The PDK used here is ASAP7 with modified .lib files: the timing, capacitance and power values were changed, while the .lef, .gds and wire RC files are unchanged. All results below are for the modified .lib, and differ from what the original PDK gives.

$ cat src/rtl/snn_io_pkg.sv
// Shared definitions for the SNN spike I/O sequencer.
// Contents:
//   seq_state_e  - sequencer FSM state encoding (2 bits)
//   OVF_CNT_W    - width of the saturating dropped-frame counter
//   DEF_*        - default parameter values used by the top level
//   sat_inc      - saturating increment for the dropped-frame counter
package snn_io_pkg;

    typedef enum logic [1:0] {
        IDLE      = 2'd0,
        ISSUE     = 2'd1,
        WAIT_DONE = 2'd2,
        REPORT    = 2'd3
    } seq_state_e;

    localparam int OVF_CNT_W       = 8;

    localparam int DEF_N_IN        = 8;
    localparam int DEF_N_OUT       = 8;
    localparam int DEF_DEPTH       = 4;
    localparam int DEF_SYNC_STAGES = 2;
    localparam int DEF_OUT_PULSE   = 4;
    localparam int DEF_TIMEOUT     = 255;

    function automatic logic [OVF_CNT_W-1:0] sat_inc(input logic [OVF_CNT_W-1:0] v);
        return (v == {OVF_CNT_W{1'b1}}) ? v : v + OVF_CNT_W'(1);
    endfunction

endpackage

$ cat src/rtl/spike_frame_fifo.sv
// Spike frame buffer: a DEPTH-entry FIFO, or a single holding slot that is
// overwritten by each new frame when fifo_mode is 0.
// Ports:
//   system_clock, sys_clk_reset - clock, asynchronous active-high reset
//   fifo_mode - 1 = FIFO of DEPTH frames, 0 = single-frame overwrite
//   push, wdata - frame write strobe and data
//   pop       - read request; honoured only when the registered count is non-zero
//   rdata     - head-of-queue frame
//   count     - occupancy, never exceeds DEPTH
//   drop      - one-cycle pulse when a frame is dropped (full) or overwritten
module spike_frame_fifo #(
    parameter int WIDTH = 8,
    parameter int DEPTH = 4
) (
    input  logic                     system_clock,
    input  logic                     sys_clk_reset,
    input  logic                     fifo_mode,
    input  logic                     push,
    input  logic [WIDTH-1:0]         wdata,
    input  logic                     pop,
    output logic [WIDTH-1:0]         rdata,
    output logic [$clog2(DEPTH):0]   count,
    output logic                     drop
);

    localparam int PTR_W = $clog2(DEPTH);
    localparam int CNT_W = $clog2(DEPTH) + 1;

    logic [WIDTH-1:0] mem [DEPTH];
    logic [PTR_W-1:0] wr_ptr;
    logic [PTR_W-1:0] rd_ptr;
    logic             full;
    logic             empty;
    logic             pop_ok;
    logic             wr_ok;
    logic             ovw;

    assign full  = (count == CNT_W'(DEPTH));
    assign empty = (count == '0);
    assign rdata = mem[rd_ptr];

    // A same-cycle pop frees the slot a push into a full buffer needs; on an
    // empty buffer the pop is not honoured, so a push never bypasses storage.
    always_comb begin
        pop_ok = pop && !empty;
        wr_ok  = 1'b0;
        ovw    = 1'b0;
        drop   = 1'b0;
        if (push) begin
            if (fifo_mode) begin
                if (!full || pop_ok) begin
                    wr_ok = 1'b1;
                end else begin
                    drop = 1'b1;
                end
            end else begin
                if (empty || pop_ok) begin
                    wr_ok = 1'b1;
                end else begin
                    ovw  = 1'b1;
                    drop = 1'b1;
                end
            end
        end
    end

    // Storage needs no reset; occupancy tracking guarantees stale data is never read.
    always_ff @(posedge system_clock) begin
        if (wr_ok) begin
            mem[wr_ptr] <= wdata;
        end else if (ovw) begin
            mem[rd_ptr] <= wdata;
        end
    end

    always_ff @(posedge system_clock or posedge sys_clk_reset) begin
        if (sys_clk_reset) begin
            wr_ptr <= '0;
            rd_ptr <= '0;
            count  <= '0;
        end else begin
            if (wr_ok) begin
                wr_ptr <= wr_ptr + PTR_W'(1);
            end
            if (pop_ok) begin
                rd_ptr <= rd_ptr + PTR_W'(1);
            end
            case ({wr_ok, pop_ok})
                2'b10:   count <= count + CNT_W'(1);
                2'b01:   count <= count - CNT_W'(1);
                default: count <= count;
            endcase
        end
    end

endmodule

$ cat src/rtl/synchronizer.sv
// Multi-flop synchroniser for a single asynchronous level.
// Ports:
//   system_clock  - destination clock
//   sys_clk_reset - asynchronous active-high reset, clears the chain
//   async_in      - asynchronous input level
//   sync_out      - input level after STAGES flops
module synchronizer #(
    parameter int STAGES = 2
) (
    input  logic system_clock,
    input  logic sys_clk_reset,
    input  logic async_in,
    output logic sync_out
);

    logic [STAGES-1:0] chain;

    always_ff @(posedge system_clock or posedge sys_clk_reset) begin
        if (sys_clk_reset) begin
            chain <= '0;
        end else begin
            chain <= {chain[STAGES-2:0], async_in};
        end
    end

    assign sync_out = chain[STAGES-1];

endmodule

$ cat src/rtl/snn_spike_io_sequencer.sv
// SNN spike I/O sequencer: synchronises the pad strobes, buffers input spike
// frames, issues one SNN step per frame, waits for completion (with timeout)
// and reports the captured output spikes with a stretched output_ready.
//
//   state     | meaning
//   ----------+-----------------------------------------------------------
//   IDLE      | waiting for snn_en and a buffered frame
//   ISSUE     | snn_step high for one cycle, frame on snn_spikes
//   WAIT_DONE | waiting for snn_done; timer counts down to timeout
//   REPORT    | output_ready high for OUT_PULSE cycles
//
// Ports:
//   system_clock, sys_clk_reset    - clock, asynchronous active-high reset
//   input_ready, input_spikes      - async frame strobe and frame data
//   snn_en                         - async SNN enable
//   fifo_mode                      - 1 = FIFO, 0 = single-frame overwrite
//   snn_spikes, snn_step           - frame and step request to the core
//   snn_done, snn_out_spikes       - completion pulse and result from the core
//   out_spikes, output_ready       - captured result and its stretched strobe
//   timeout_flag                   - sticky step-timeout indicator
//   fifo_count, overflow_cnt, busy - status
module snn_spike_io_sequencer
    import snn_io_pkg::*;
#(
    parameter int N_IN        = DEF_N_IN,
    parameter int N_OUT       = DEF_N_OUT,
    parameter int DEPTH       = DEF_DEPTH,
    parameter int SYNC_STAGES = DEF_SYNC_STAGES,
    parameter int OUT_PULSE   = DEF_OUT_PULSE,
    parameter int TIMEOUT     = DEF_TIMEOUT
) (
    input  logic                   system_clock,
    input  logic                   sys_clk_reset,
    input  logic                   input_ready,
    input  logic [N_IN-1:0]        input_spikes,
    input  logic                   snn_en,
    input  logic                   fifo_mode,
    output logic [N_IN-1:0]        snn_spikes,
    output logic                   snn_step,
    input  logic                   snn_done,
    input  logic [N_OUT-1:0]       snn_out_spikes,
    output logic [N_OUT-1:0]       out_spikes,
    output logic                   output_ready,
    output logic                   timeout_flag,
    output logic [$clog2(DEPTH):0] fifo_count,
    output logic [OVF_CNT_W-1:0]   overflow_cnt,
    output logic                   busy
);

    localparam int   TMR_W      = (TIMEOUT > 1) ? $clog2(TIMEOUT) : 1;
    localparam int   PULSE_W    = (OUT_PULSE > 1) ? $clog2(OUT_PULSE) : 1;
    localparam bit   TMO_EN     = (TIMEOUT != 0);
    // Down-counters are loaded with N-1 and expire on the cycle they read zero.
    localparam logic [TMR_W-1:0]   TMR_LOAD   = TMR_W'((TIMEOUT > 0) ? TIMEOUT - 1 : 0);
    localparam logic [PULSE_W-1:0] PULSE_LOAD = PULSE_W'(OUT_PULSE - 1);

    seq_state_e         state;
    logic [TMR_W-1:0]   tmr;
    logic [PULSE_W-1:0] pulse_cnt;
    logic               ir_sync;
    logic               ir_prev;
    logic               en_sync;
    logic               frame_push;
    logic               frame_pop;
    logic               frame_drop;
    logic [N_IN-1:0]    head_frame;

    synchronizer #(.STAGES(SYNC_STAGES)) u_sync_ready (
        .system_clock  (system_clock),
        .sys_clk_reset (sys_clk_reset),
        .async_in      (input_ready),
        .sync_out      (ir_sync)
    );

    synchronizer #(.STAGES(SYNC_STAGES)) u_sync_en (
        .system_clock  (system_clock),
        .sys_clk_reset (sys_clk_reset),
        .async_in      (snn_en),
        .sync_out      (en_sync)
    );

    always_ff @(posedge system_clock or posedge sys_clk_reset) begin
        if (sys_clk_reset) begin
            ir_prev <= 1'b0;
        end else begin
            ir_prev <= ir_sync;
        end
    end

    assign frame_push = ir_sync && !ir_prev;
    assign frame_pop  = (state == IDLE) && en_sync && (fifo_count != '0);

    spike_frame_fifo #(.WIDTH(N_IN), .DEPTH(DEPTH)) u_fifo (
        .system_clock  (system_clock),
        .sys_clk_reset (sys_clk_reset),
        .fifo_mode     (fifo_mode),
        .push          (frame_push),
        .wdata         (input_spikes),
        .pop           (frame_pop),
        .rdata         (head_frame),
        .count         (fifo_count),
        .drop          (frame_drop)
    );

    always_ff @(posedge system_clock or posedge sys_clk_reset) begin
        if (sys_clk_reset) begin
            overflow_cnt <= '0;
        end else if (frame_drop) begin
            overflow_cnt <= sat_inc(overflow_cnt);
        end
    end

    always_ff @(posedge system_clock or posedge sys_clk_reset) begin
        if (sys_clk_reset) begin
            state        <= IDLE;
            snn_spikes   <= '0;
            snn_step     <= 1'b0;
            out_spikes   <= '0;
            output_ready <= 1'b0;
            timeout_flag <= 1'b0;
            tmr          <= '0;
            pulse_cnt    <= '0;
        end else begin
            case (state)
                IDLE: begin
                    if (frame_pop) begin
                        snn_spikes <= head_frame;
                        snn_step   <= 1'b1;
                        state      <= ISSUE;
                    end
                end
                ISSUE: begin
                    snn_step <= 1'b0;
                    tmr      <= TMR_LOAD;
                    state    <= WAIT_DONE;
                end
                WAIT_DONE: begin
                    // Completion wins over a timeout expiring in the same cycle.
                    if (snn_done) begin
                        out_spikes   <= snn_out_spikes;
                        output_ready <= 1'b1;
                        pulse_cnt    <= PULSE_LOAD;
                        state        <= REPORT;
                    end else if (TMO_EN && (tmr == '0)) begin
                        out_spikes   <= '0;
                        timeout_flag <= 1'b1;
                        output_ready <= 1'b1;
                        pulse_cnt    <= PULSE_LOAD;
                        state        <= REPORT;
                    end else if (tmr != '0) begin
                        tmr <= tmr - TMR_W'(1);
                    end
                end
                REPORT: begin
                    if (pulse_cnt == '0) begin
                        output_ready <= 1'b0;
                        state        <= IDLE;
                    end else begin
                        pulse_cnt <= pulse_cnt - PULSE_W'(1);
                    end
                end
                default: state <= IDLE;
            endcase
        end
    end

    assign busy = (state != IDLE);

endmodule

$ cat config.mk
export PLATFORM = asap7
export DESIGN_NAME = snn_spike_io_sequencer
export DESIGN_NICKNAME = d
export VERILOG_FILES = /design/src/rtl/snn_io_pkg.sv /design/src/rtl/spike_frame_fifo.sv /design/src/rtl/synchronizer.sv /design/src/rtl/snn_spike_io_sequencer.sv
export SDC_FILE = /design/constraint.sdc
export NUM_CORES = 1
export LEC_CHECK = 0
export BUFFER_PORTS_ARGS = -buffer_cell BUFx2_ASAP7_75t_R
export CAP_MARGIN = 20
export CORE_MARGIN = 1.5
export CORE_UTILIZATION = 55
export CORNER = WC
export DETAILED_ROUTE_END_ITERATION = 10
export PLACE_DENSITY = 0.86
export REMOVE_ABC_BUFFERS = 1
export SLEW_MARGIN = 20
export SYNTH_ARGS = -nofsm -noshare
export SYNTH_HDL_FRONTEND = slang
export SYNTH_SLANG_ARGS = --single-unit
export WC_NLDM_LIB_FILES = /design/modified/asap7sc7p5t_AO_RVT_SS_nldm_211120.lib /design/modified/asap7sc7p5t_INVBUF_RVT_SS_nldm_220122.lib /design/modified/asap7sc7p5t_OA_RVT_SS_nldm_211120.lib /design/modified/asap7sc7p5t_SIMPLE_RVT_SS_nldm_211120.lib /design/modified/asap7sc7p5t_SEQ_RVT_SS_nldm_220123.lib
$ cat constraint.sdc
# times in ps, capacitances in fF
create_clock -name system_clock -period 2350 [get_ports system_clock]
set_input_delay 235 -clock system_clock [delete_from_list [all_inputs] [get_ports system_clock]]
set_output_delay 235 -clock system_clock [all_outputs]
set_load 1 [all_outputs]
$ cat asap7_excerpts/config.mk
# Some lines of asap7/config.mk
# The design's config.mk overrides what is set with ?=.
export DONT_USE_CELLS          = *x1p*_ASAP7* *xp*_ASAP7*
export DONT_USE_CELLS          += SDF* ICG*
export IO_PLACER_H             ?= M4
export IO_PLACER_V             ?= M5
export PLACE_DENSITY ?= 0.60
export MIN_ROUTING_LAYER       ?= M2
export MIN_CLK_ROUTING_LAYER   ?= M4
export MAX_ROUTING_LAYER       ?= M7
$ cat asap7_excerpts/tech.lef
# Some lines of asap7/lef/asap7_tech_1x_201209.lef
LAYER M1
  TYPE ROUTING ;
  DIRECTION VERTICAL ;
  PITCH 0.036 ;
  WIDTH 0.018 ;
END M1
LAYER M2
  TYPE ROUTING ;
  DIRECTION HORIZONTAL ;
  WIDTH 0.018 ;
  PITCH 0.045 0.036 ;
END M2
LAYER M3
  TYPE ROUTING ;
  DIRECTION VERTICAL ;
  PITCH 0.036 ;
  WIDTH 0.018 ;
END M3
LAYER M4
  TYPE ROUTING ;
  DIRECTION HORIZONTAL ;
  PITCH 0.048 ;
  WIDTH 0.024 ;
END M4
LAYER M5
  TYPE ROUTING ;
  DIRECTION VERTICAL ;
  PITCH 0.048 ;
  WIDTH 0.024 ;
END M5
LAYER M6
  TYPE ROUTING ;
  DIRECTION HORIZONTAL ;
  PITCH 0.064 ;
  WIDTH 0.032 ;
END M6
LAYER M7
  TYPE ROUTING ;
  DIRECTION VERTICAL ;
  PITCH 0.064 ;
  WIDTH 0.032 ;
  TYPE ROUTING ;
  DIRECTION VERTICAL ;
END M7
# Some lines of asap7/lef/asap7sc7p5t_28_R_1x_220121a.lef
SITE asap7sc7p5t
  CLASS CORE ;
  SIZE 0.054 BY 0.270 ;
END asap7sc7p5t
$ cat asap7_excerpts/setRC.tcl
# Some lines of asap7/setRC.tcl
# Resistance in kohm and capacitance in fF, per um of wire. Final timing uses extracted values instead.
set_layer_rc -layer M2 -resistance 4.62311E-02 -capacitance 1.84542E-01
set_layer_rc -layer M3 -resistance 3.63251E-02 -capacitance 1.53955E-01
set_layer_rc -layer M4 -resistance 2.03083E-02 -capacitance 1.89434E-01
set_layer_rc -layer M5 -resistance 1.93005E-02 -capacitance 1.71593E-01
set_layer_rc -layer M6 -resistance 1.18619E-02 -capacitance 1.76146E-01
set_layer_rc -layer M7 -resistance 1.25311E-02 -capacitance 1.47030E-01
set_wire_rc -signal -resistance 3.23151E-02 -capacitance 1.73323E-01
set_wire_rc -clock -resistance 5.13971E-02 -capacitance 1.44549E-01
$ cat asap7_excerpts/modified/cells.lib
/* Modified .lib (not the original ASAP7 values) */
/* An excerpt, not the whole library; the values are the modified ones that the flow read. It holds,
   for a selection of cell families, the type with the most total area after synthesis of run 1. It
   also covers part of the worst setup path after layout of run 1. Delay tables are given for some
   arcs of that path, cut to the rows and columns near its slews and loads. The other tables are
   samples, cut to their first index points. Units and nominal conditions, the same in each file,
   are given once. Other cells, attributes and tables are omitted. */
/* /design/modified/asap7sc7p5t_AO_RVT_SS_nldm_211120.lib (modified) */
library (asap7sc7p5t_AO_RVT_SS_nldm_211120) {
  delay_model : table_lookup;
  capacitive_load_unit (1,ff);
  leakage_power_unit : "1pW";
  time_unit : "1ps";
  voltage_unit : "1V";
  input_threshold_pct_fall : 50;
  input_threshold_pct_rise : 50;
  nom_voltage : 0.63;
  output_threshold_pct_fall : 50;
  output_threshold_pct_rise : 50;
  slew_lower_threshold_pct_fall : 10;
  slew_lower_threshold_pct_rise : 10;
  slew_upper_threshold_pct_fall : 90;
  slew_upper_threshold_pct_rise : 90;
  lu_table_template (delay_template_7x7_x1) {
    variable_1 : input_net_transition;
    variable_2 : total_output_net_capacitance;
  }
  cell (AO211x2_ASAP7_75t_R) {
    area : 0.23328;
    leakage_power () {
      value : 1407.72;
    }
    pin (Y) {
      direction : output;
      function : "(A1 * A2) + (B) + (C)";
      max_capacitance : 92.16;
    }
    pin (A1) {
      direction : input;
      capacitance : 0.784496;
      rise_capacitance : 0.776068;
      fall_capacitance : 0.784496;
    }
    pin (A2) {
      direction : input;
      capacitance : 0.7384;
      rise_capacitance : 0.734205;
      fall_capacitance : 0.7384;
    }
    pin (B) {
      direction : input;
      capacitance : 0.714242;
      rise_capacitance : 0.706347;
      fall_capacitance : 0.714242;
    }
    pin (C) {
      direction : input;
      capacitance : 0.751188;
      rise_capacitance : 0.751188;
      fall_capacitance : 0.749266;
    }
  }
  cell (AOI211x1_ASAP7_75t_R) {
    area : 0.17496;
    pin (Y) {
      direction : output;
      function : "(!A1 * !B * !C) + (!A2 * !B * !C)";
      max_capacitance : 46.08;
      timing () {
        related_pin : "A2";
        timing_sense : negative_unate;
        timing_type : combinational;
        cell_rise (delay_template_7x7_x1) {
          index_1 ("20, 40");
          index_2 ("2.88, 5.76");
          values ( \
            "81.0621, 131.479", \
            "87.906, 138.478" \
          );
        }
      }
    }
    pin (A1) {
      direction : input;
      capacitance : 0.70748;
      rise_capacitance : 0.705065;
      fall_capacitance : 0.70748;
    }
    pin (A2) {
      direction : input;
      capacitance : 0.783862;
      rise_capacitance : 0.775026;
      fall_capacitance : 0.783862;
    }
    pin (B) {
      direction : input;
      capacitance : 0.762708;
      rise_capacitance : 0.754585;
      fall_capacitance : 0.762708;
    }
    pin (C) {
      direction : input;
      capacitance : 0.8411;
      rise_capacitance : 0.8411;
      fall_capacitance : 0.838449;
    }
  }
}
/* /design/modified/asap7sc7p5t_INVBUF_RVT_SS_nldm_220122.lib (modified) */
library (asap7sc7p5t_INVBUF_RVT_SS_nldm_211120) {
  lu_table_template (delay_template_7x7_x1) {
    variable_1 : input_net_transition;
    variable_2 : total_output_net_capacitance;
  }
  power_lut_template (power_template_7x7_x1) {
    variable_1 : input_transition_time;
    variable_2 : total_output_net_capacitance;
  }
  cell (BUFx2_ASAP7_75t_R) {
    area : 0.0729;
    leakage_power () {
      value : 848.655;
    }
    pin (Y) {
      direction : output;
      function : "A";
      max_capacitance : 92.16;
    }
    pin (A) {
      direction : input;
      capacitance : 0.51663;
      rise_capacitance : 0.51663;
      fall_capacitance : 0.516502;
    }
  }
  cell (BUFx3_ASAP7_75t_R) {
    area : 0.08748;
    pin (Y) {
      direction : output;
      function : "A";
      max_capacitance : 92.16;
      timing () {
        related_pin : "A";
        timing_sense : positive_unate;
        timing_type : combinational;
        cell_rise (delay_template_7x7_x1) {
          index_1 ("20, 40, 80, 160, 320");
          index_2 ("1.44, 2.88, 5.76");
          values ( \
            "30.1288, 34.2736, 41.7048", \
            "37.5719, 41.7644, 49.1622", \
            "48.3409, 52.7064, 60.2996", \
            "63.3023, 68.1058, 75.9459", \
            "83.4348, 88.891, 97.3804" \
          );
        }
      }
    }
    pin (A) {
      direction : input;
      capacitance : 0.599461;
      rise_capacitance : 0.599409;
      fall_capacitance : 0.599461;
    }
  }
  cell (INVx1_ASAP7_75t_R) {
    area : 0.04374;
    leakage_power () {
      value : 403.08;
    }
    pin (Y) {
      direction : output;
      function : "!A";
      max_capacitance : 46.08;
      timing () {
        related_pin : "A";
        timing_sense : negative_unate;
        timing_type : combinational;
        cell_rise (delay_template_7x7_x1) {
          index_1 ("5, 10, 20");
          index_2 ("0.72, 1.44");
          values ( \
            "16.2951, 23.9822", \
            "19.197, 26.9372", \
            "24.9444, 32.8472" \
          );
        }
      }
      internal_power () {
        related_pin : "A";
        rise_power (power_template_7x7_x1) {
          index_1 ("5, 10");
          index_2 ("0.72, 1.44");
          values ( \
            "0.153405, 0.155774", \
            "0.14902, 0.152396" \
          );
        }
      }
    }
    pin (A) {
      direction : input;
      capacitance : 0.480376;
      rise_capacitance : 0.480376;
      fall_capacitance : 0.479833;
    }
  }
}
/* /design/modified/asap7sc7p5t_OA_RVT_SS_nldm_211120.lib (modified) */
library (asap7sc7p5t_OA_RVT_SS_nldm_211120) {
  lu_table_template (delay_template_7x7_x1) {
    variable_1 : input_net_transition;
    variable_2 : total_output_net_capacitance;
  }
  power_lut_template (power_template_7x7_x1) {
    variable_1 : input_transition_time;
    variable_2 : total_output_net_capacitance;
  }
  cell (OA21x2_ASAP7_75t_R) {
    area : 0.10206;
    leakage_power () {
      value : 1272.8;
    }
    pin (Y) {
      direction : output;
      function : "(A1 * B) + (A2 * B)";
      max_capacitance : 92.16;
      timing () {
        related_pin : "A2";
        timing_sense : positive_unate;
        timing_type : combinational;
        cell_rise (delay_template_7x7_x1) {
          index_1 ("80, 160, 320");
          index_2 ("1.44, 2.88");
          values ( \
            "93.4444, 104.218", \
            "118.468, 129.396", \
            "152.191, 164.742" \
          );
        }
      }
      internal_power () {
        related_pin : "B";
        when : "(!A1 * A2)";
        rise_power (power_template_7x7_x1) {
          index_1 ("5, 10, 20");
          index_2 ("1.44, 2.88");
          values ( \
            "0.165185, 0.172441", \
            "0.162874, 0.169874", \
            "0.15897, 0.16531" \
          );
        }
      }
    }
    pin (A1) {
      direction : input;
      capacitance : 0.441184;
      rise_capacitance : 0.437165;
      fall_capacitance : 0.441184;
    }
    pin (A2) {
      direction : input;
      capacitance : 0.466915;
      rise_capacitance : 0.466915;
      fall_capacitance : 0.466245;
    }
    pin (B) {
      direction : input;
      capacitance : 0.457183;
      rise_capacitance : 0.457183;
      fall_capacitance : 0.45197;
    }
  }
}
/* /design/modified/asap7sc7p5t_SIMPLE_RVT_SS_nldm_211120.lib (modified) */
library (asap7sc7p5t_SIMPLE_RVT_SS_nldm_211120) {
  lu_table_template (delay_template_7x7_x1) {
    variable_1 : input_net_transition;
    variable_2 : total_output_net_capacitance;
  }
  cell (AND2x4_ASAP7_75t_R) {
    area : 0.1458;
    pin (Y) {
      direction : output;
      function : "(A * B)";
      max_capacitance : 184.32;
      timing () {
        related_pin : "A";
        timing_sense : positive_unate;
        timing_type : combinational;
        cell_fall (delay_template_7x7_x1) {
          index_1 ("80, 160, 320");
          index_2 ("2.88, 5.76, 11.52");
          values ( \
            "82.0472, 89.6091, 102.248", \
            "106.5, 114.839, 128.162", \
            "139.627, 148.924, 163.37" \
          );
        }
      }
    }
    pin (A) {
      direction : input;
      capacitance : 0.933757;
      rise_capacitance : 0.933757;
      fall_capacitance : 0.914601;
    }
    pin (B) {
      direction : input;
      capacitance : 0.896576;
      rise_capacitance : 0.896047;
      fall_capacitance : 0.896576;
    }
  }
  cell (AND3x1_ASAP7_75t_R) {
    area : 0.08748;
    leakage_power () {
      value : 844.368;
    }
    pin (Y) {
      direction : output;
      function : "(A * B * C)";
      max_capacitance : 46.08;
    }
    pin (A) {
      direction : input;
      capacitance : 0.537695;
      rise_capacitance : 0.536105;
      fall_capacitance : 0.537695;
    }
    pin (B) {
      direction : input;
      capacitance : 0.50091;
      rise_capacitance : 0.50091;
      fall_capacitance : 0.491944;
    }
    pin (C) {
      direction : input;
      capacitance : 0.500136;
      rise_capacitance : 0.500136;
      fall_capacitance : 0.489437;
    }
  }
  cell (NAND2x1_ASAP7_75t_R) {
    area : 0.08748;
    leakage_power () {
      value : 458.955;
    }
    pin (Y) {
      direction : output;
      function : "(!A) + (!B)";
      max_capacitance : 46.08;
      timing () {
        related_pin : "A";
        timing_sense : negative_unate;
        timing_type : combinational;
        cell_rise (delay_template_7x7_x1) {
          index_1 ("5, 10");
          index_2 ("0.72, 1.44, 2.88");
          values ( \
            "25.0597, 33.0058, 48.5631", \
            "27.8123, 35.8266, 51.4485" \
          );
        }
      }
    }
    pin (A) {
      direction : input;
      capacitance : 0.91565;
      rise_capacitance : 0.91565;
      fall_capacitance : 0.883496;
    }
    pin (B) {
      direction : input;
      capacitance : 0.9152;
      rise_capacitance : 0.915108;
      fall_capacitance : 0.9152;
    }
  }
  cell (NOR2x1_ASAP7_75t_R) {
    area : 0.08748;
    leakage_power () {
      value : 622.164;
    }
    pin (Y) {
      direction : output;
      function : "(!A * !B)";
      max_capacitance : 46.08;
      timing () {
        related_pin : "A";
        timing_sense : negative_unate;
        timing_type : combinational;
        cell_rise (delay_template_7x7_x1) {
          index_1 ("5, 10, 20");
          index_2 ("0.72, 1.44");
          values ( \
            "17.9887, 23.9873", \
            "20.0941, 26.1372", \
            "23.7388, 29.8271" \
          );
        }
      }
    }
    pin (A) {
      direction : input;
      capacitance : 1.08124;
      rise_capacitance : 1.05006;
      fall_capacitance : 1.08124;
    }
    pin (B) {
      direction : input;
      capacitance : 1.099;
      rise_capacitance : 1.099;
      fall_capacitance : 1.09702;
    }
  }
  cell (OR4x1_ASAP7_75t_R) {
    area : 0.10206;
    leakage_power () {
      value : 712.736;
    }
    pin (Y) {
      direction : output;
      function : "(A) + (B) + (C) + (D)";
      max_capacitance : 46.08;
      timing () {
        related_pin : "A";
        timing_sense : positive_unate;
        timing_type : combinational;
        cell_rise (delay_template_7x7_x1) {
          index_1 ("5, 10");
          index_2 ("0.72, 1.44");
          values ( \
            "21.8465, 27.3767", \
            "23.9702, 29.5015" \
          );
        }
      }
    }
    pin (A) {
      direction : input;
      capacitance : 0.509669;
      rise_capacitance : 0.509669;
      fall_capacitance : 0.507076;
    }
    pin (B) {
      direction : input;
      capacitance : 0.46909;
      rise_capacitance : 0.463203;
      fall_capacitance : 0.46909;
    }
    pin (C) {
      direction : input;
      capacitance : 0.465385;
      rise_capacitance : 0.458111;
      fall_capacitance : 0.465385;
    }
    pin (D) {
      direction : input;
      capacitance : 0.48295;
      rise_capacitance : 0.474068;
      fall_capacitance : 0.48295;
    }
  }
  cell (TIEHIx1_ASAP7_75t_R) {
    area : 0.04374;
    leakage_power () {
      value : 0.609401;
    }
    pin (H) {
      direction : output;
      function : "1";
    }
  }
  cell (XNOR2x2_ASAP7_75t_R) {
    area : 0.16038;
    leakage_power () {
      value : 1935.18;
    }
    pin (Y) {
      direction : output;
      function : "(A * B) + (!A * !B)";
      max_capacitance : 92.16;
      timing () {
        related_pin : "A";
        timing_sense : positive_unate;
        timing_type : combinational;
        when : "B";
        cell_rise (delay_template_7x7_x1) {
          index_1 ("5, 10, 20");
          index_2 ("1.44, 2.88, 5.76");
          values ( \
            "53.495, 63.3675, 80.4255", \
            "55.7151, 65.5911, 82.6507", \
            "60.0907, 69.9486, 87.0135" \
          );
        }
      }
    }
    pin (A) {
      direction : input;
      capacitance : 0.730775;
      rise_capacitance : 0.730115;
      fall_capacitance : 0.730775;
    }
    pin (B) {
      direction : input;
      capacitance : 0.695621;
      rise_capacitance : 0.695621;
      fall_capacitance : 0.626655;
    }
  }
}
/* /design/modified/asap7sc7p5t_SEQ_RVT_SS_nldm_220123.lib (modified) */
library (asap7sc7p5t_SEQ_RVT_SS_nldm_220123) {
  lu_table_template (delay_template_7x7) {
    variable_1 : input_net_transition;
    variable_2 : total_output_net_capacitance;
  }
  power_lut_template (passive_power_template_7x1) {
    variable_1 : input_transition_time;
  }
  cell (DFFASRHQNx1_ASAP7_75t_R) {
    area : 0.37908;
    leakage_power () {
      value : 2562.81;
    }
    pin (QN) {
      direction : output;
      function : "IQN";
      max_capacitance : 46.08;
      timing () {
        related_pin : "CLK";
        timing_sense : non_unate;
        timing_type : rising_edge;
        cell_fall (delay_template_7x7) {
          index_1 ("40, 80, 160");
          index_2 ("2.88, 5.76");
          values ( \
            "197.79, 232.693", \
            "216.58, 251.518", \
            "243.202, 278.146" \
          );
        }
      }
    }
    pin (CLK) {
      direction : input;
      capacitance : 0.420963;
      rise_capacitance : 0.420963;
      fall_capacitance : 0.420394;
      internal_power () {
        when : "(!D * !RESETN * !SETN * !QN)";
        rise_power (passive_power_template_7x1) {
          index_1 ("5, 10");
          values ( \
            "0.299298, 0.297081" \
          );
        }
      }
    }
    pin (D) {
      direction : input;
      capacitance : 0.511977;
      rise_capacitance : 0.511977;
      fall_capacitance : 0.506042;
    }
    pin (RESETN) {
      direction : input;
      capacitance : 0.682904;
      rise_capacitance : 0.682904;
      fall_capacitance : 0.680034;
    }
    pin (SETN) {
      direction : input;
      capacitance : 0.995618;
      rise_capacitance : 0.995618;
      fall_capacitance : 0.995123;
    }
    ff (IQN,IQNN) {
      clear : "!SETN";
      clocked_on : "CLK";
      next_state : "!D";
      preset : "!RESETN";
    }
  }
}
# results with the modified .lib
# == Cells and area after synthesis of run 1, for the excerpt's cell types ==
# synth_cells_by_type
cell,n,area_um2
DFFASRHQNx1,51,19.333
OA21x2,39,3.980
INVx1,81,3.543
NAND2x1,28,2.449
BUFx2,30,2.187
OR4x1,21,2.143
AO211x2,8,1.866
XNOR2x2,11,1.764
AND3x1,12,1.050
NOR2x1,4,0.350
AOI211x1,1,0.175
AND2x4,1,0.146
TIEHIx1,1,0.044
other types (19),139,20.922
all cells,427,59.953

# == Cell delays on the worst setup path of the routed design of run 1 ==
# With extracted wires. A load is pins plus wire; the timer also models wire resistance, so a delay can differ from the table's value at that load.
# layout_path_start
kind,register to register
launch_clk_at_ps,112.2
# layout_path_arcs
cell,arc,edges,input_wire_delay_ps,input_transition_ps,fanout,load_fF,cell_delay_ps
DFFASRHQNx1,CLK->QN,rise->fall,0.0,65.0,6,4.58,230.0
AND2x4,A->Y,fall->fall,0.2,135.1,5,3.61,100.8
AOI211x1,A2->Y,fall->rise,0.5,34.0,6,4.83,119.8
AO21x1,A2->Y,rise->rise,0.3,219.0,4,3.20,140.2
BUFx3,A->Y,rise->rise,0.3,102.5,5,4.03,60.0
BUFx3,A->Y,rise->rise,0.3,31.6,4,2.85,38.4
AND3x1,B->Y,rise->rise,0.4,22.7,8,4.89,103.8
OA21x2,A2->Y,rise->rise,1.3,127.5,1,0.70,102.7
# layout_path_end
arrival_time_ps,1011.4
required_ps,2429.0
setup_slack_ps,1417.6

# results with the modified .lib
==> results of run 1 <==
-- critical path: stages, from the launching register on --
cell and delay, ps:
DFFASRHQNx1 230, AND2x4 101, AOI211x1 120, AO21x1 140, BUFx3 60, BUFx3 38
AND3x1 104, OA21x2 103
-- metrics by stage --
| stage | hold slack [ps] | power [mW] |
|---|---|---|
| after global routing | 74.6 | 0.198 |
| after global placement | 122 | 0.167 |
| final | 91.6 | 0.192 |
| after CTS | 87.2 | 0.191 |
| after detailed placement | 124 | 0.169 |
| after floorplan | 121 | 0.152 |
-- cell usage after synthesis, drive strengths merged --
| cell | count | area (um^2) |
|---|---|---|
| XOR2 | 2 | 0.321 |
| AND4 | 5 | 0.510 |
| NAND2 | 28 | 2.45 |
| OA21 | 39 | 3.98 |
| AO32 | 9 | 1.05 |
| AOI22 | 3 | 0.437 |
| TIEHI | 1 | 0.0437 |
| AND2 | 12 | 1.11 |
| AOI21 | 6 | 0.700 |
| OAI21 | 6 | 0.700 |
| NOR3 | 2 | 0.452 |
| OR4 | 21 | 2.14 |
| BUF | 30 | 2.19 |
| OR2 | 6 | 0.525 |
| AND3 | 13 | 1.15 |
| OR5 | 3 | 0.350 |
| AND5 | 2 | 0.233 |
| AO221 | 5 | 0.729 |
| DFFHQN | 32 | 9.33 |
| AOI211 | 1 | 0.175 |
| AO21 | 16 | 1.40 |
| DFFASRHQN | 51 | 19.3 |
| NOR2 | 4 | 0.350 |
| XNOR2 | 11 | 1.76 |
| OA211 | 18 | 2.10 |
| AO211 | 8 | 1.87 |
| INV | 82 | 3.60 |
| OR3 | 11 | 0.962 |
-- cells by family after synthesis --
kind of cell           after synthesis  synth area share
XOR/XNOR                            13            0.0348
buffers and inverters              112            0.0965
AND/OR/NAND/NOR                    107             0.171
other                                1          0.000730
AO/OA/AOI/OAI                      111             0.219
flip-flops                          83             0.478
-- layout by cell type (no fill, tap or decap), drive strengths merged --
cell type	netlist	final
AO211	8	8
AND5	2	2
NOR3	2	2
NAND2	28	28
OA211	18	18
XNOR2	11	11
AO32	9	9
OA21	39	39
AOI211	1	1
NOR2	4	4
INV	82	87
OR3	11	11
OR5	3	3
OR2	6	6
AND3	13	13
AOI22	3	3
AND2	12	12
OR4	21	21
OAI21	6	6
AOI21	6	6
XOR2	2	2
DFFHQN	32	32
AO221	5	5
AND4	5	5
TIEHI	1	51
BUF	30	72
AO21	16	16
DFFASRHQN	51	51
-- power by group --
group	internal [mW]	switching, mW	total, mW
registers	0.0780	0.00887	0.0870
logic	0.0501	0.0309	0.0812
clock network	0.0125	0.0108	0.0233
-- layer usage --
layer	up-vias	share of wire
M1	1565	-
M3	233	0.50
M2	2194	0.38
M7	-	0
M6	0	0
M4	42	0.088
M5	0	0.030
-- worst paths after layout --
kind / from / end / cells after the start
setup / recovery: state[1]$_DFFE_PP0P_ / u_fifo.mem[1][0]$_DFFE_PP_ / 7
hold / removal: snn_en / u_sync_en.chain[0]$_DFF_PP0_ / 1
setup reg to reg: state[1]$_DFFE_PP0P_ / u_fifo.mem[1][0]$_DFFE_PP_ / 7
hold reg to reg: u_sync_ready.chain[0]$_DFF_PP0_ / u_sync_ready.chain[1]$_DFF_PP0_ / 1
max in group asynchronous: sys_clk_reset / snn_spikes[7]$_DFFE_PP0P_ / 5
min in group asynchronous: sys_clk_reset / overflow_cnt[2]$_DFFE_PP0P_ / 2
-- cell type report --
type	instances	area (um^2)	area share
Tie cell	51	2.23	0.0327
Sequential cell	83	28.7	0.420
Tap cell	76	2.22	0.0324
Timing Repair Buffer	61	4.62	0.0677
Clock buffer	11	1.18	0.0173
Clock inverter	5	0.306	0.00448
Multi-Input combinational cell	231	25.5	0.373
Inverter	82	3.63	0.0531
-- flip-flops by register name (all words and copies together), names as in the netlist --
| register | count |
|---|---|
| u_fifo.count | 3 |
| snn_step | 1 |
| ir_prev | 1 |
| u_sync_en.chain | 2 |
| out_spikes | 8 |
| snn_spikes | 8 |
| output_ready | 1 |
| timeout_flag | 1 |
| u_fifo.rd_ptr | 2 |
| tmr | 8 |
| u_fifo.mem | 32 |
| state | 2 |
| pulse_cnt | 2 |
| overflow_cnt | 8 |
| u_fifo.wr_ptr | 2 |
| u_sync_ready.chain | 2 |
==> summary.md, run 1 <==
| Metric | Value |
|---|---|
| Routability congestion estimate from global placement | `~0.52` |
| Gr ovfl total | `0` |
| Die area | `around 180 um^2` |
| Core outline area | `between 100 and 150 um^2` |
| CTS max path bufs | `2` |
| Cts bufs inserted | `9` |
| Post-Synthesis Cells | `~430` |
| Final-report hold violation count | `0` |
| Register area share after synthesis | `0.478` |
| Crit path time final | `between 900 and 1000 ps` |
| WP data required | `between 2000 and 2500 ps` |
| Worst EP arrival | `between 1000 and 1500 ps` |
| Worst Tran Pin Value | `237 ps` |
| Layout area overhead | `13.9%` |
| Die Y | `roughly 13 um` |
| M4 GRT Util | `0.0211` |
| CTS resizes | `0` |
| M3 wire length | `530 um` |
| Status | `finished clean` |
| Final Setup Violations | `0` |
| Drt first pass iters | `3` |
| Setup crit end kind | `register` |
| Busiest grt layer | `M2` |
| M2 usage | `0.158` |
| Pre-CTS WS | `roughly 1400 ps` |
| DR iter-0 viols | `roughly 100` |
| Total number of vias | `between 4000 and 5000` |
| Headroom to the max-slew limit | `0.259` |
| Placed cell area | `approximately 66 um^2` |
| Setup crit start kind | `register` |
| Critical path fanouts, max | `8` |
| Diode count | `0` |
| Total track usage | `0.0708` |
| Routed wire length per instance | `roughly 1.8 um` |
| Share of cells above drive strength 1 | `0.336` |
| Max-cap violations | `0` |
| Antenna-violating nets left | `0` |
| Setup TNS | `0 ps` |
| Initial core utilization | `0.561` |
| Total Wirelength | `approximately 1.1 mm` |
| Skew-Pair Late Insertion Delay | `around 110 ps` |
| Largest net degree at the start of global routing | `35` |
| Placed cells | `580` |
| Vias per cell | `~6.7` |
| Kind of critical path | `register to register` |
| Final core occ | `0.639` |
| Peak VDD IR | `1.16 mV` |
| Vias in the first global route | `around 3700` |
| Final Cycle Share | `0.397` |
| Synth unique cells | `32` |
| M3 Usage GRT | `0.143` |
| Mean Syn Cell Area | `around 0.14 um^2` |
| Worst Slack Setup Final | `between 1000 and 1500 ps` |
| Clock root buffer | `BUFx2` |
| Boundary pin count | `53` |
| DRT M2 WL | `slightly below 400 um` |
| Worst-path clk slew | `between 60 and 70 ps` |
| Register bit total from synthesis | `slightly above 80` |
| Clock sink count | `83` |
| Fin nets | `~540` |
| Flop-to-flop setup slack | `1418 ps` |
| Power Dens Cells | `around 2800 mW/mm^2` |
| Dpl hpwl | `just under 800 um` |
| # DRC | `0` |
| Peak Freq | `~1.1 GHz` |
| Global-route wire length before repair | `between 1.5 and 2 mm` |
| Post-CTS Setup Inserts | `0` |
| Num rows | `38` |
| Non-filler instance count after layout | `600` |
| Post-Syn Area | `~60 um^2` |
| Routed wl M4 | `about 92 um` |
| Yosys warns | `1` |
| Port buffer count | `52` |
| Die X | `roughly 13 um` |
| Max-slew violations | `0` |
| Setup Skew | `around 13 ps` |
| CTS tree | `built` |
| RSZ-0062 raised after global routing | `no` |
| Leakage power | `366 nW` |
| Hold-fix buffers at CTS | `0` |
| Htree depth | `3` |
| Final Cell Area | `roughly 68 um^2` |
| Layout fillers | `between 500 and 600` |
| HP Class | `input pin to register` |
(Power assumes the default switching activity.)
==> run 2, diff against run 1 <==
--- a/config.mk
+++ b/config.mk
@@ -8,10 +8,10 @@
 export BUFFER_PORTS_ARGS = -buffer_cell BUFx2_ASAP7_75t_R
 export CAP_MARGIN = 20
 export CORE_MARGIN = 1.5
-export CORE_UTILIZATION = 55
+export CORE_UTILIZATION = 53
 export CORNER = WC
 export DETAILED_ROUTE_END_ITERATION = 10
-export PLACE_DENSITY = 0.86
+export PLACE_DENSITY = 0.87
 export REMOVE_ABC_BUFFERS = 1
 export SLEW_MARGIN = 20
 export SYNTH_ARGS = -nofsm -noshare
==> constraint.sdc (replaced) <==
# times in ps, capacitances in fF
create_clock -name system_clock -period 750 [get_ports system_clock]
set_input_delay 75 -clock system_clock [delete_from_list [all_inputs] [get_ports system_clock]]
set_output_delay 75 -clock system_clock [all_outputs]
set_load 1 [all_outputs]
# results with the modified .lib
==> summary.md, run 2 (synthesis results as in run 1) <==
| Metric | Value |
|---|---|
| Final Cycle Share | `0.979 (+0.582)` |
| Power Dens Cells | `8710 mW/mm^2 (+210%)` |
| Clock sink count | `83 (unchanged)` |
| # DRC | `0 (unchanged)` |
| Reg-to-Reg Start | `u_fifo.count[1]$_DFFE_PP0P_` |
| Setup Skew | `11.0 ps (-1.66 ps)` |
| Clock share of power | `0.122 (about the same)` |
| Htree depth | `3 (unchanged)` |
| Diode count | `0 (unchanged)` |
| Final-report hold violation count | `0 (unchanged)` |
| Dpl hpwl | `791 um (+0.20%)` |
| Routed wire length per instance | `1.73 um (-0.91%)` |
| Setup crit start | `u_fifo.count[1]$_DFFE_PP0P_` |
| Top reg by flops | `u_fifo.mem` |
| Crit path time final | `734 ps (-198 ps)` |
| Worst R2R End | `u_fifo.mem[0][0]$_DFFE_PP_` |
| Vias per cell | `6.65 (-1.1%)` |
| Die X | `13.6 um (+1.5%)` |
| Total track usage | `0.0711 (+0.000258)` |
| Non-filler instance count after layout | `643 (+7.2%)` |
| Die area | `186 um^2 (+2.9%)` |
| Setup crit end kind | `register` |
| Die Y | `13.6 um (+1.5%)` |
| Sw Pwr | `163 uW (+220%)` |
| Worst r2r path cells | `8 (+1)` |
| Layout fillers | `513 (-5.5%)` |
| Max-slew violations | `0 (unchanged)` |
| Leakage power | `394 nW (+7.7%)` |
| Skew-Pair Late Insertion Delay | `114 ps (about the same)` |
| Placed cells | `599 (+3.3%)` |
| Fin nets | `584 (+7.9%)` |
| Kind of critical path | `register to register` |
| DR iter-0 viols | `85 (-17%)` |
| Status | `finished clean` |
| Peak Freq | `1.36 GHz (+27%)` |
| Share of cells above drive strength 1 | `0.392 (+0.0557)` |
| Setup crit start kind | `register` |
| Final core occ | `0.661 (+0.0224)` |
| Sequential Power Share | `0.425 (-0.030)` |
| Total Wirelength | `1.12 mm (+6.2%)` |
| Boundary pin count | `53 (unchanged)` |
| Global-route wire length before repair | `1.72 mm (+2.3%)` |
| Drt first pass iters | `4 (+1)` |
| WP data required | `827 ps (-1602 ps)` |
| Worst-path clk slew | `66 ps (about the same)` |
| Vias in the first global route | `3803 (+3.9%)` |
| Worst Tran Pin Value | `233 ps (-4.37 ps)` |
| RSZ-0062 raised after global routing | `yes` |
| Initial core utilization | `0.552 (-0.00858)` |
| Switching share of total power | `0.261 (-0.00257)` |
| Port buffer count | `52 (unchanged)` |
| Routability congestion estimate from global placement | `0.537 (+2.5%)` |
| Internal Power | `462 uW (+230%)` |
| Final Setup Violations | `0 (unchanged)` |
| Max reg flops | `32 (unchanged)` |
| Cts bufs inserted | `9 (unchanged)` |
| Gr ovfl total | `0 (unchanged)` |
| Worst EP arrival | `811 ps (-200 ps)` |
| CTS max path bufs | `2 (unchanged)` |
| Commonest non-fill, non-tap cell in the layout | `BUFx2` |
| Total number of vias | `4277 (+6.0%)` |
| Core outline area | `109 um^2 (+1.6%)` |
| Antenna-violating nets left | `0 (unchanged)` |
| Flop-to-flop setup slack | `16 ps (-1402 ps)` |
| Layout area overhead | `19.8%` |
| CTS tree | `built` |
| Clock root buffer | `BUFx2` |
| Overall power | `625 uW (+230%)` |
| Num rows | `38 (unchanged)` |
| Peak VDD IR | `4.07 mV (+250%)` |
| Largest net degree at the start of global routing | `35 (unchanged)` |
| HP Class | `input pin to async pin` |
| Critical path fanouts, max | `13 (+5)` |
| Most frequent cells in the layout | `BUFx2, INVx1, DFFASRHQNx1, TIEHIx1, OA21x2` |
| Max-cap violations | `0 (unchanged)` |
| Comb pwr share | `0.453 (+0.029)` |
| Headroom to the max-slew limit | `0.273 (+0.0137)` |
## run 2: cell types whose count changed in the layout (fill, tap and decap cells not counted), sizes merged
| cell | before | now |
|---|---|---|
| BUF | 72 | 115 |
| INV | 87 | 86 |
| AO32 | 9 | 10 |
## run 2: repair_timing
| action | in CTS | in global routing |
|---|---|---|
| setup buffers | 1 | 5 |
| endpoints found under the hold margin | 43 | 4 |
| cloned | 0 | 3 |
| gates resized for setup | 3 | 8 |
| pin swaps | 2 | 6 |
| endpoints found under the setup margin | 24 | 24 |
| hold buffers | 16 | 1 |
## run 2: layout make-up
cell class                 count  area (um^2)  share of cell area
multi-input combinational    232         25.6               0.357
timing repair buffer         103         7.89               0.110
tap                           76         2.22              0.0309
inverter                      82         3.63              0.0506
clock buffer                  12         1.27              0.0177
sequential                    83         28.7               0.399
tie                           51         2.23              0.0311
clock inverter                 4        0.292             0.00406
## run 2: per-stage QoR
step                      cell area, um^2  worst slack (ps)  setup TNS, ps  hold WS, ps
after CTS                            70.7             0.503              0         8.82
after detailed placement             67.8             -19.5           -213         73.6
after floorplan                      60.0              -338          -7804         42.9
after global placement               67.8             -1.95          -14.6         73.4
final                                71.8              15.9              0         14.7
after global routing                 71.8             -7.77          -59.9       -0.995
## run 2: worst max-delay path by stage
stage,cells after the start,end
floorplan,5,u_fifo.mem[2][0]$_DFFE_PP_
global placement,8,u_fifo.mem[2][5]$_DFFE_PP_
detailed placement,8,u_fifo.mem[2][1]$_DFFE_PP_
CTS,8,u_fifo.mem[0][1]$_DFFE_PP_
global route,9,u_fifo.mem[2][7]$_DFFE_PP_
finish,8,u_fifo.mem[0][0]$_DFFE_PP_
## run 2: power groups by stage
stage               combinational [mW]  sequential [mW]  clock, mW
floorplan                        0.195            0.280          0
global placement                 0.267            0.271          0
CTS                              0.275            0.266     0.0770
global route                     0.296            0.269     0.0799
detailed placement               0.271            0.272          0
finish                           0.283            0.266     0.0764
## run 2: routing by layer
layer | routed length, um | part of all wire | up-vias | GRT usage
M2 | 403 | 0.36 | 2309 | 0.160
M6 | 0 | 0 | 0 | 0
M4 | 110 | 0.099 | 35 | 0.0182
M1 | - | - | 1655 | -
M5 | 35 | 0.031 | 0 | 0.0285
M3 | 566 | 0.51 | 278 | 0.141
M7 | 0 | 0 | - | 0
## run 2: critical path: stages (launching register included)
cell and delay (ps):
DFFASRHQNx1 183, AND3x2 78, BUFx3 39, AOI211x1 69, BUFx3 62, AND3x2 79, BUFx6f 48, OA211x2 83
AO21x1 57
==> run 3, diff against run 2 <==
--- a/config.mk
+++ b/config.mk
@@ -7,6 +7,7 @@
 export LEC_CHECK = 0
 export BUFFER_PORTS_ARGS = -buffer_cell BUFx2_ASAP7_75t_R
 export CAP_MARGIN = 20
+export CORE_ASPECT_RATIO = 1.75
 export CORE_MARGIN = 1.5
 export CORE_UTILIZATION = 53
 export CORNER = WC
==> constraint.sdc (replaced) <==
# times in ps, capacitances in fF
create_clock -name system_clock -period 750 [get_ports system_clock]
set_input_delay 37.5 -clock system_clock [delete_from_list [all_inputs] [get_ports system_clock]]
set_output_delay 37.5 -clock system_clock [all_outputs]
set_load 1 [all_outputs]
# results with the modified .lib
==> summary.md, run 3 (synthesis results as in run 1) <==
| Metric | Value |
|---|---|
| Fin nets | `583 (-0.17%)` |
| Antenna-violating nets left | `0 (unchanged)` |
| M3 wire length | `651 um (+15%)` |
| Port buffer count | `52 (unchanged)` |
| WP data required | `849 ps (+22 ps)` |
| Power Dens Cells | `8860 mW/mm^2 (+1.7%)` |
| Setup crit end kind | `register` |
| Final Cycle Share | `1.01 (+0.0350)` |
| Worst Tran Pin Value | `223 ps (-10.3 ps)` |
| Die X | `11.0 um (-19%)` |
| Skew-Pair Late Insertion Delay | `105 ps (-9 ps)` |
| Layout fillers | `526 (+2.5%)` |
| Final-report hold violation count | `0 (unchanged)` |
| Failing checks | `setup timing` |
| Setup Skew | `6.58 ps (-4.42 ps)` |
| RSZ-0062 raised after global routing | `yes` |
| Worst-path clk slew | `40 ps (-26 ps)` |
| Initial core utilization | `0.545 (-0.00731)` |
| Clock share of power | `0.148 (+0.026)` |
| Sequential Power Share | `0.416 (-0.009)` |
| Gr ovfl total | `0 (unchanged)` |
| Routed wire length per instance | `1.70 um (-1.8%)` |
| Htree depth | `3 (unchanged)` |
| Cts bufs inserted | `9 (unchanged)` |
| Status | `complete, but fails checks` |
| Total number of vias | `4196 (-1.9%)` |
| Vias in the first global route | `4011 (+5.5%)` |
| Global-route wire length before repair | `1.82 mm (+5.7%)` |
| Worst Slack Setup Final | `-10.4 ps (-26.2 ps)` |
| Diode count | `0 (unchanged)` |
| CTS max path bufs | `2 (unchanged)` |
| Placed cell area | `69.0 um^2 (+1.8%)` |
| Peak VDD IR | `2.57 mV (-37%)` |
| Non-filler instance count after layout | `668 (+3.9%)` |
| DRT M2 WL | `371 um (-7.9%)` |
| Register area | `28.7 um^2 (unchanged)` |
| Boundary pin count | `53 (unchanged)` |
| Max incr delay on CP | `172 ps (-11 ps)` |
| Max reg flops | `32 (unchanged)` |
| Max-slew violations | `0 (unchanged)` |
| Share of cells above drive strength 1 | `0.387 (-0.00461)` |
| Crit path time final | `760 ps (+26.2 ps)` |
| Num rows | `51 (+34%)` |
| CTS tree | `built` |
| Total Wirelength | `1.14 mm (+2.1%)` |
| Headroom to the max-slew limit | `0.305 (+0.0320)` |
| Total track usage | `0.0740 (+0.00290)` |
| Final Cell Area | `72.7 um^2 (+1.2%)` |
| # DRC | `0 (unchanged)` |
| Routed wl M4 | `79 um (-28%)` |
| Final Setup Violations | `7 (+7)` |
| Largest net degree at the start of global routing | `33 (-5.7%)` |
| DR iter-0 viols | `105 (+24%)` |
| Clock root buffer | `BUFx4` |
| Comb pwr share | `0.436 (-0.017)` |
| Internal Power | `480 uW (+4.1%)` |
| Placed cells | `629 (+5.0%)` |
| Leakage power | `394 nW (about the same)` |
| Vias per cell | `6.28 (-5.6%)` |
| Layout area overhead | `21.2%` |
| Core outline area | `110 um^2 (+1.3%)` |
| Routability congestion estimate from global placement | `0.567 (+5.6%)` |
| Critical path fanouts, max | `7 (-6)` |
| Dpl hpwl | `896 um (+13%)` |
| Clock sink count | `83 (unchanged)` |
| Worst EP arrival | `859 ps (+48 ps)` |
| Sw Pwr | `163 uW (-0.22%)` |
| Die area | `188 um^2 (+1.3%)` |
| Kind of critical path | `register to register` |
| Multi-input gate area | `25.5 um^2 (-0.51%)` |
| Top reg by flops | `u_fifo.mem` |
| Most frequent cells in the layout | `BUFx2, INVx1, DFFASRHQNx1, TIEHIx1, OA21x2` |
| Critical path's slowest cell | `DFFASRHQNx1` |
| HP Class | `input pin to async pin` |
| Worst-path cell chain | `AND3x2 > AO221x1 > AO32x1 > BUFx3 > OA211x2 > AO21x1` |
| Peak Freq | `1.32 GHz (-3.4%)` |
| Setup crit start kind | `register` |
| Drt first pass iters | `3 (-1)` |
| Switching share of total power | `0.253 (-0.00805)` |
| Die Y | `17.1 um (+25%)` |
| Commonest non-fill, non-tap cell in the layout | `BUFx2` |
| Max-cap violations | `0 (unchanged)` |
## run 3: cell types whose count changed in the layout (fill, tap and decap cells not counted), sizes merged
cell  delta
BUF      +1
AO32     -1
INV      -1
## run 3: worst paths after layout
| path | cells after the start | startpoint | slack [ps] | end |
|---|---|---|---|---|
| min in group system_clock | 3 | snn_out_spikes[2] | 7 | out_spikes[2]$_DFFE_PP0P_ |
| max reg2reg | 6 | u_fifo.count[2]$_DFFE_PP0P_ | -10 | u_fifo.mem[0][5]$_DFFE_PP_ |
| max in group asynchronous | 5 | sys_clk_reset | 536 | snn_spikes[1]$_DFFE_PP0P_ |
| min reg2reg | 1 | u_sync_en.chain[0]$_DFF_PP0_ | 123 | u_sync_en.chain[1]$_DFF_PP0_ |
| min | 4 | sys_clk_reset | 7 | pulse_cnt[1]$_DFFE_PP0P_ |
| max | 6 | u_fifo.count[2]$_DFFE_PP0P_ | -10 | u_fifo.mem[0][5]$_DFFE_PP_ |
## run 3: routing by layer
metal / part of all wire / GRT usage
M2: 0.33 / 0.134
M3: 0.57 / 0.178
M4: 0.069 / 0.0190
M5: 0.031 / 0.0239
M6: 0 / 0
M7: 0 / 0
## run 3: layout make-up
type,instances,area share
Sequential cell,83,0.394
Clock buffer,13,0.0243
Inverter,82,0.0499
Multi-Input combinational cell,231,0.351
Tap cell,102,0.0409
Tie cell,51,0.0307
Clock inverter,3,0.00241
Timing Repair Buffer,103,0.107
## run 3: critical path: cells and delay by family, from the launching register on
kind / cells / cell delay, ps
buffers and inverters: 1 / 53
DFF: 1 / 172
AOI/OAI and AO/OA: 4 / 440
and+or+nand+nor: 1 / 89
## run 3: metrics by stage
step / setup TNS, ps / power, mW / hold WS, ps / util / worst slack, ps
finish: -38.5 / 0.644 / 6.78 / 0.660 / -10.4
global route: -186 / 0.661 / 1.75 / 0.660 / -22.6
CTS: -12.3 / 0.644 / 0.0746 / 0.659 / -6.92
detailed placement: -628 / 0.548 / 36.1 / 0.627 / -44.2
floorplan: -7804 / 0.475 / 5.44 / - / -338
global placement: -216 / 0.543 / 36.2 / 0.627 / -27.2
## run 3: power by group through the flow
stage	Sequential [mW]	Combinational [mW]	Clock (mW)
after detailed placement	0.273	0.275	0
after global routing	0.270	0.292	0.0989
after floorplan	0.280	0.195	0
after global placement	0.272	0.271	0
final	0.268	0.281	0.0955
after CTS	0.268	0.280	0.0961
## run 3: timing repair
action                                  in CTS  in global routing
setup buffers                                2                  0
pin swaps                                    2                  1
hold buffers                                19                  2
hold endpoints to repair                    41                  2
gates resized for setup                      2                  1
endpoints found under the setup margin      27                 23
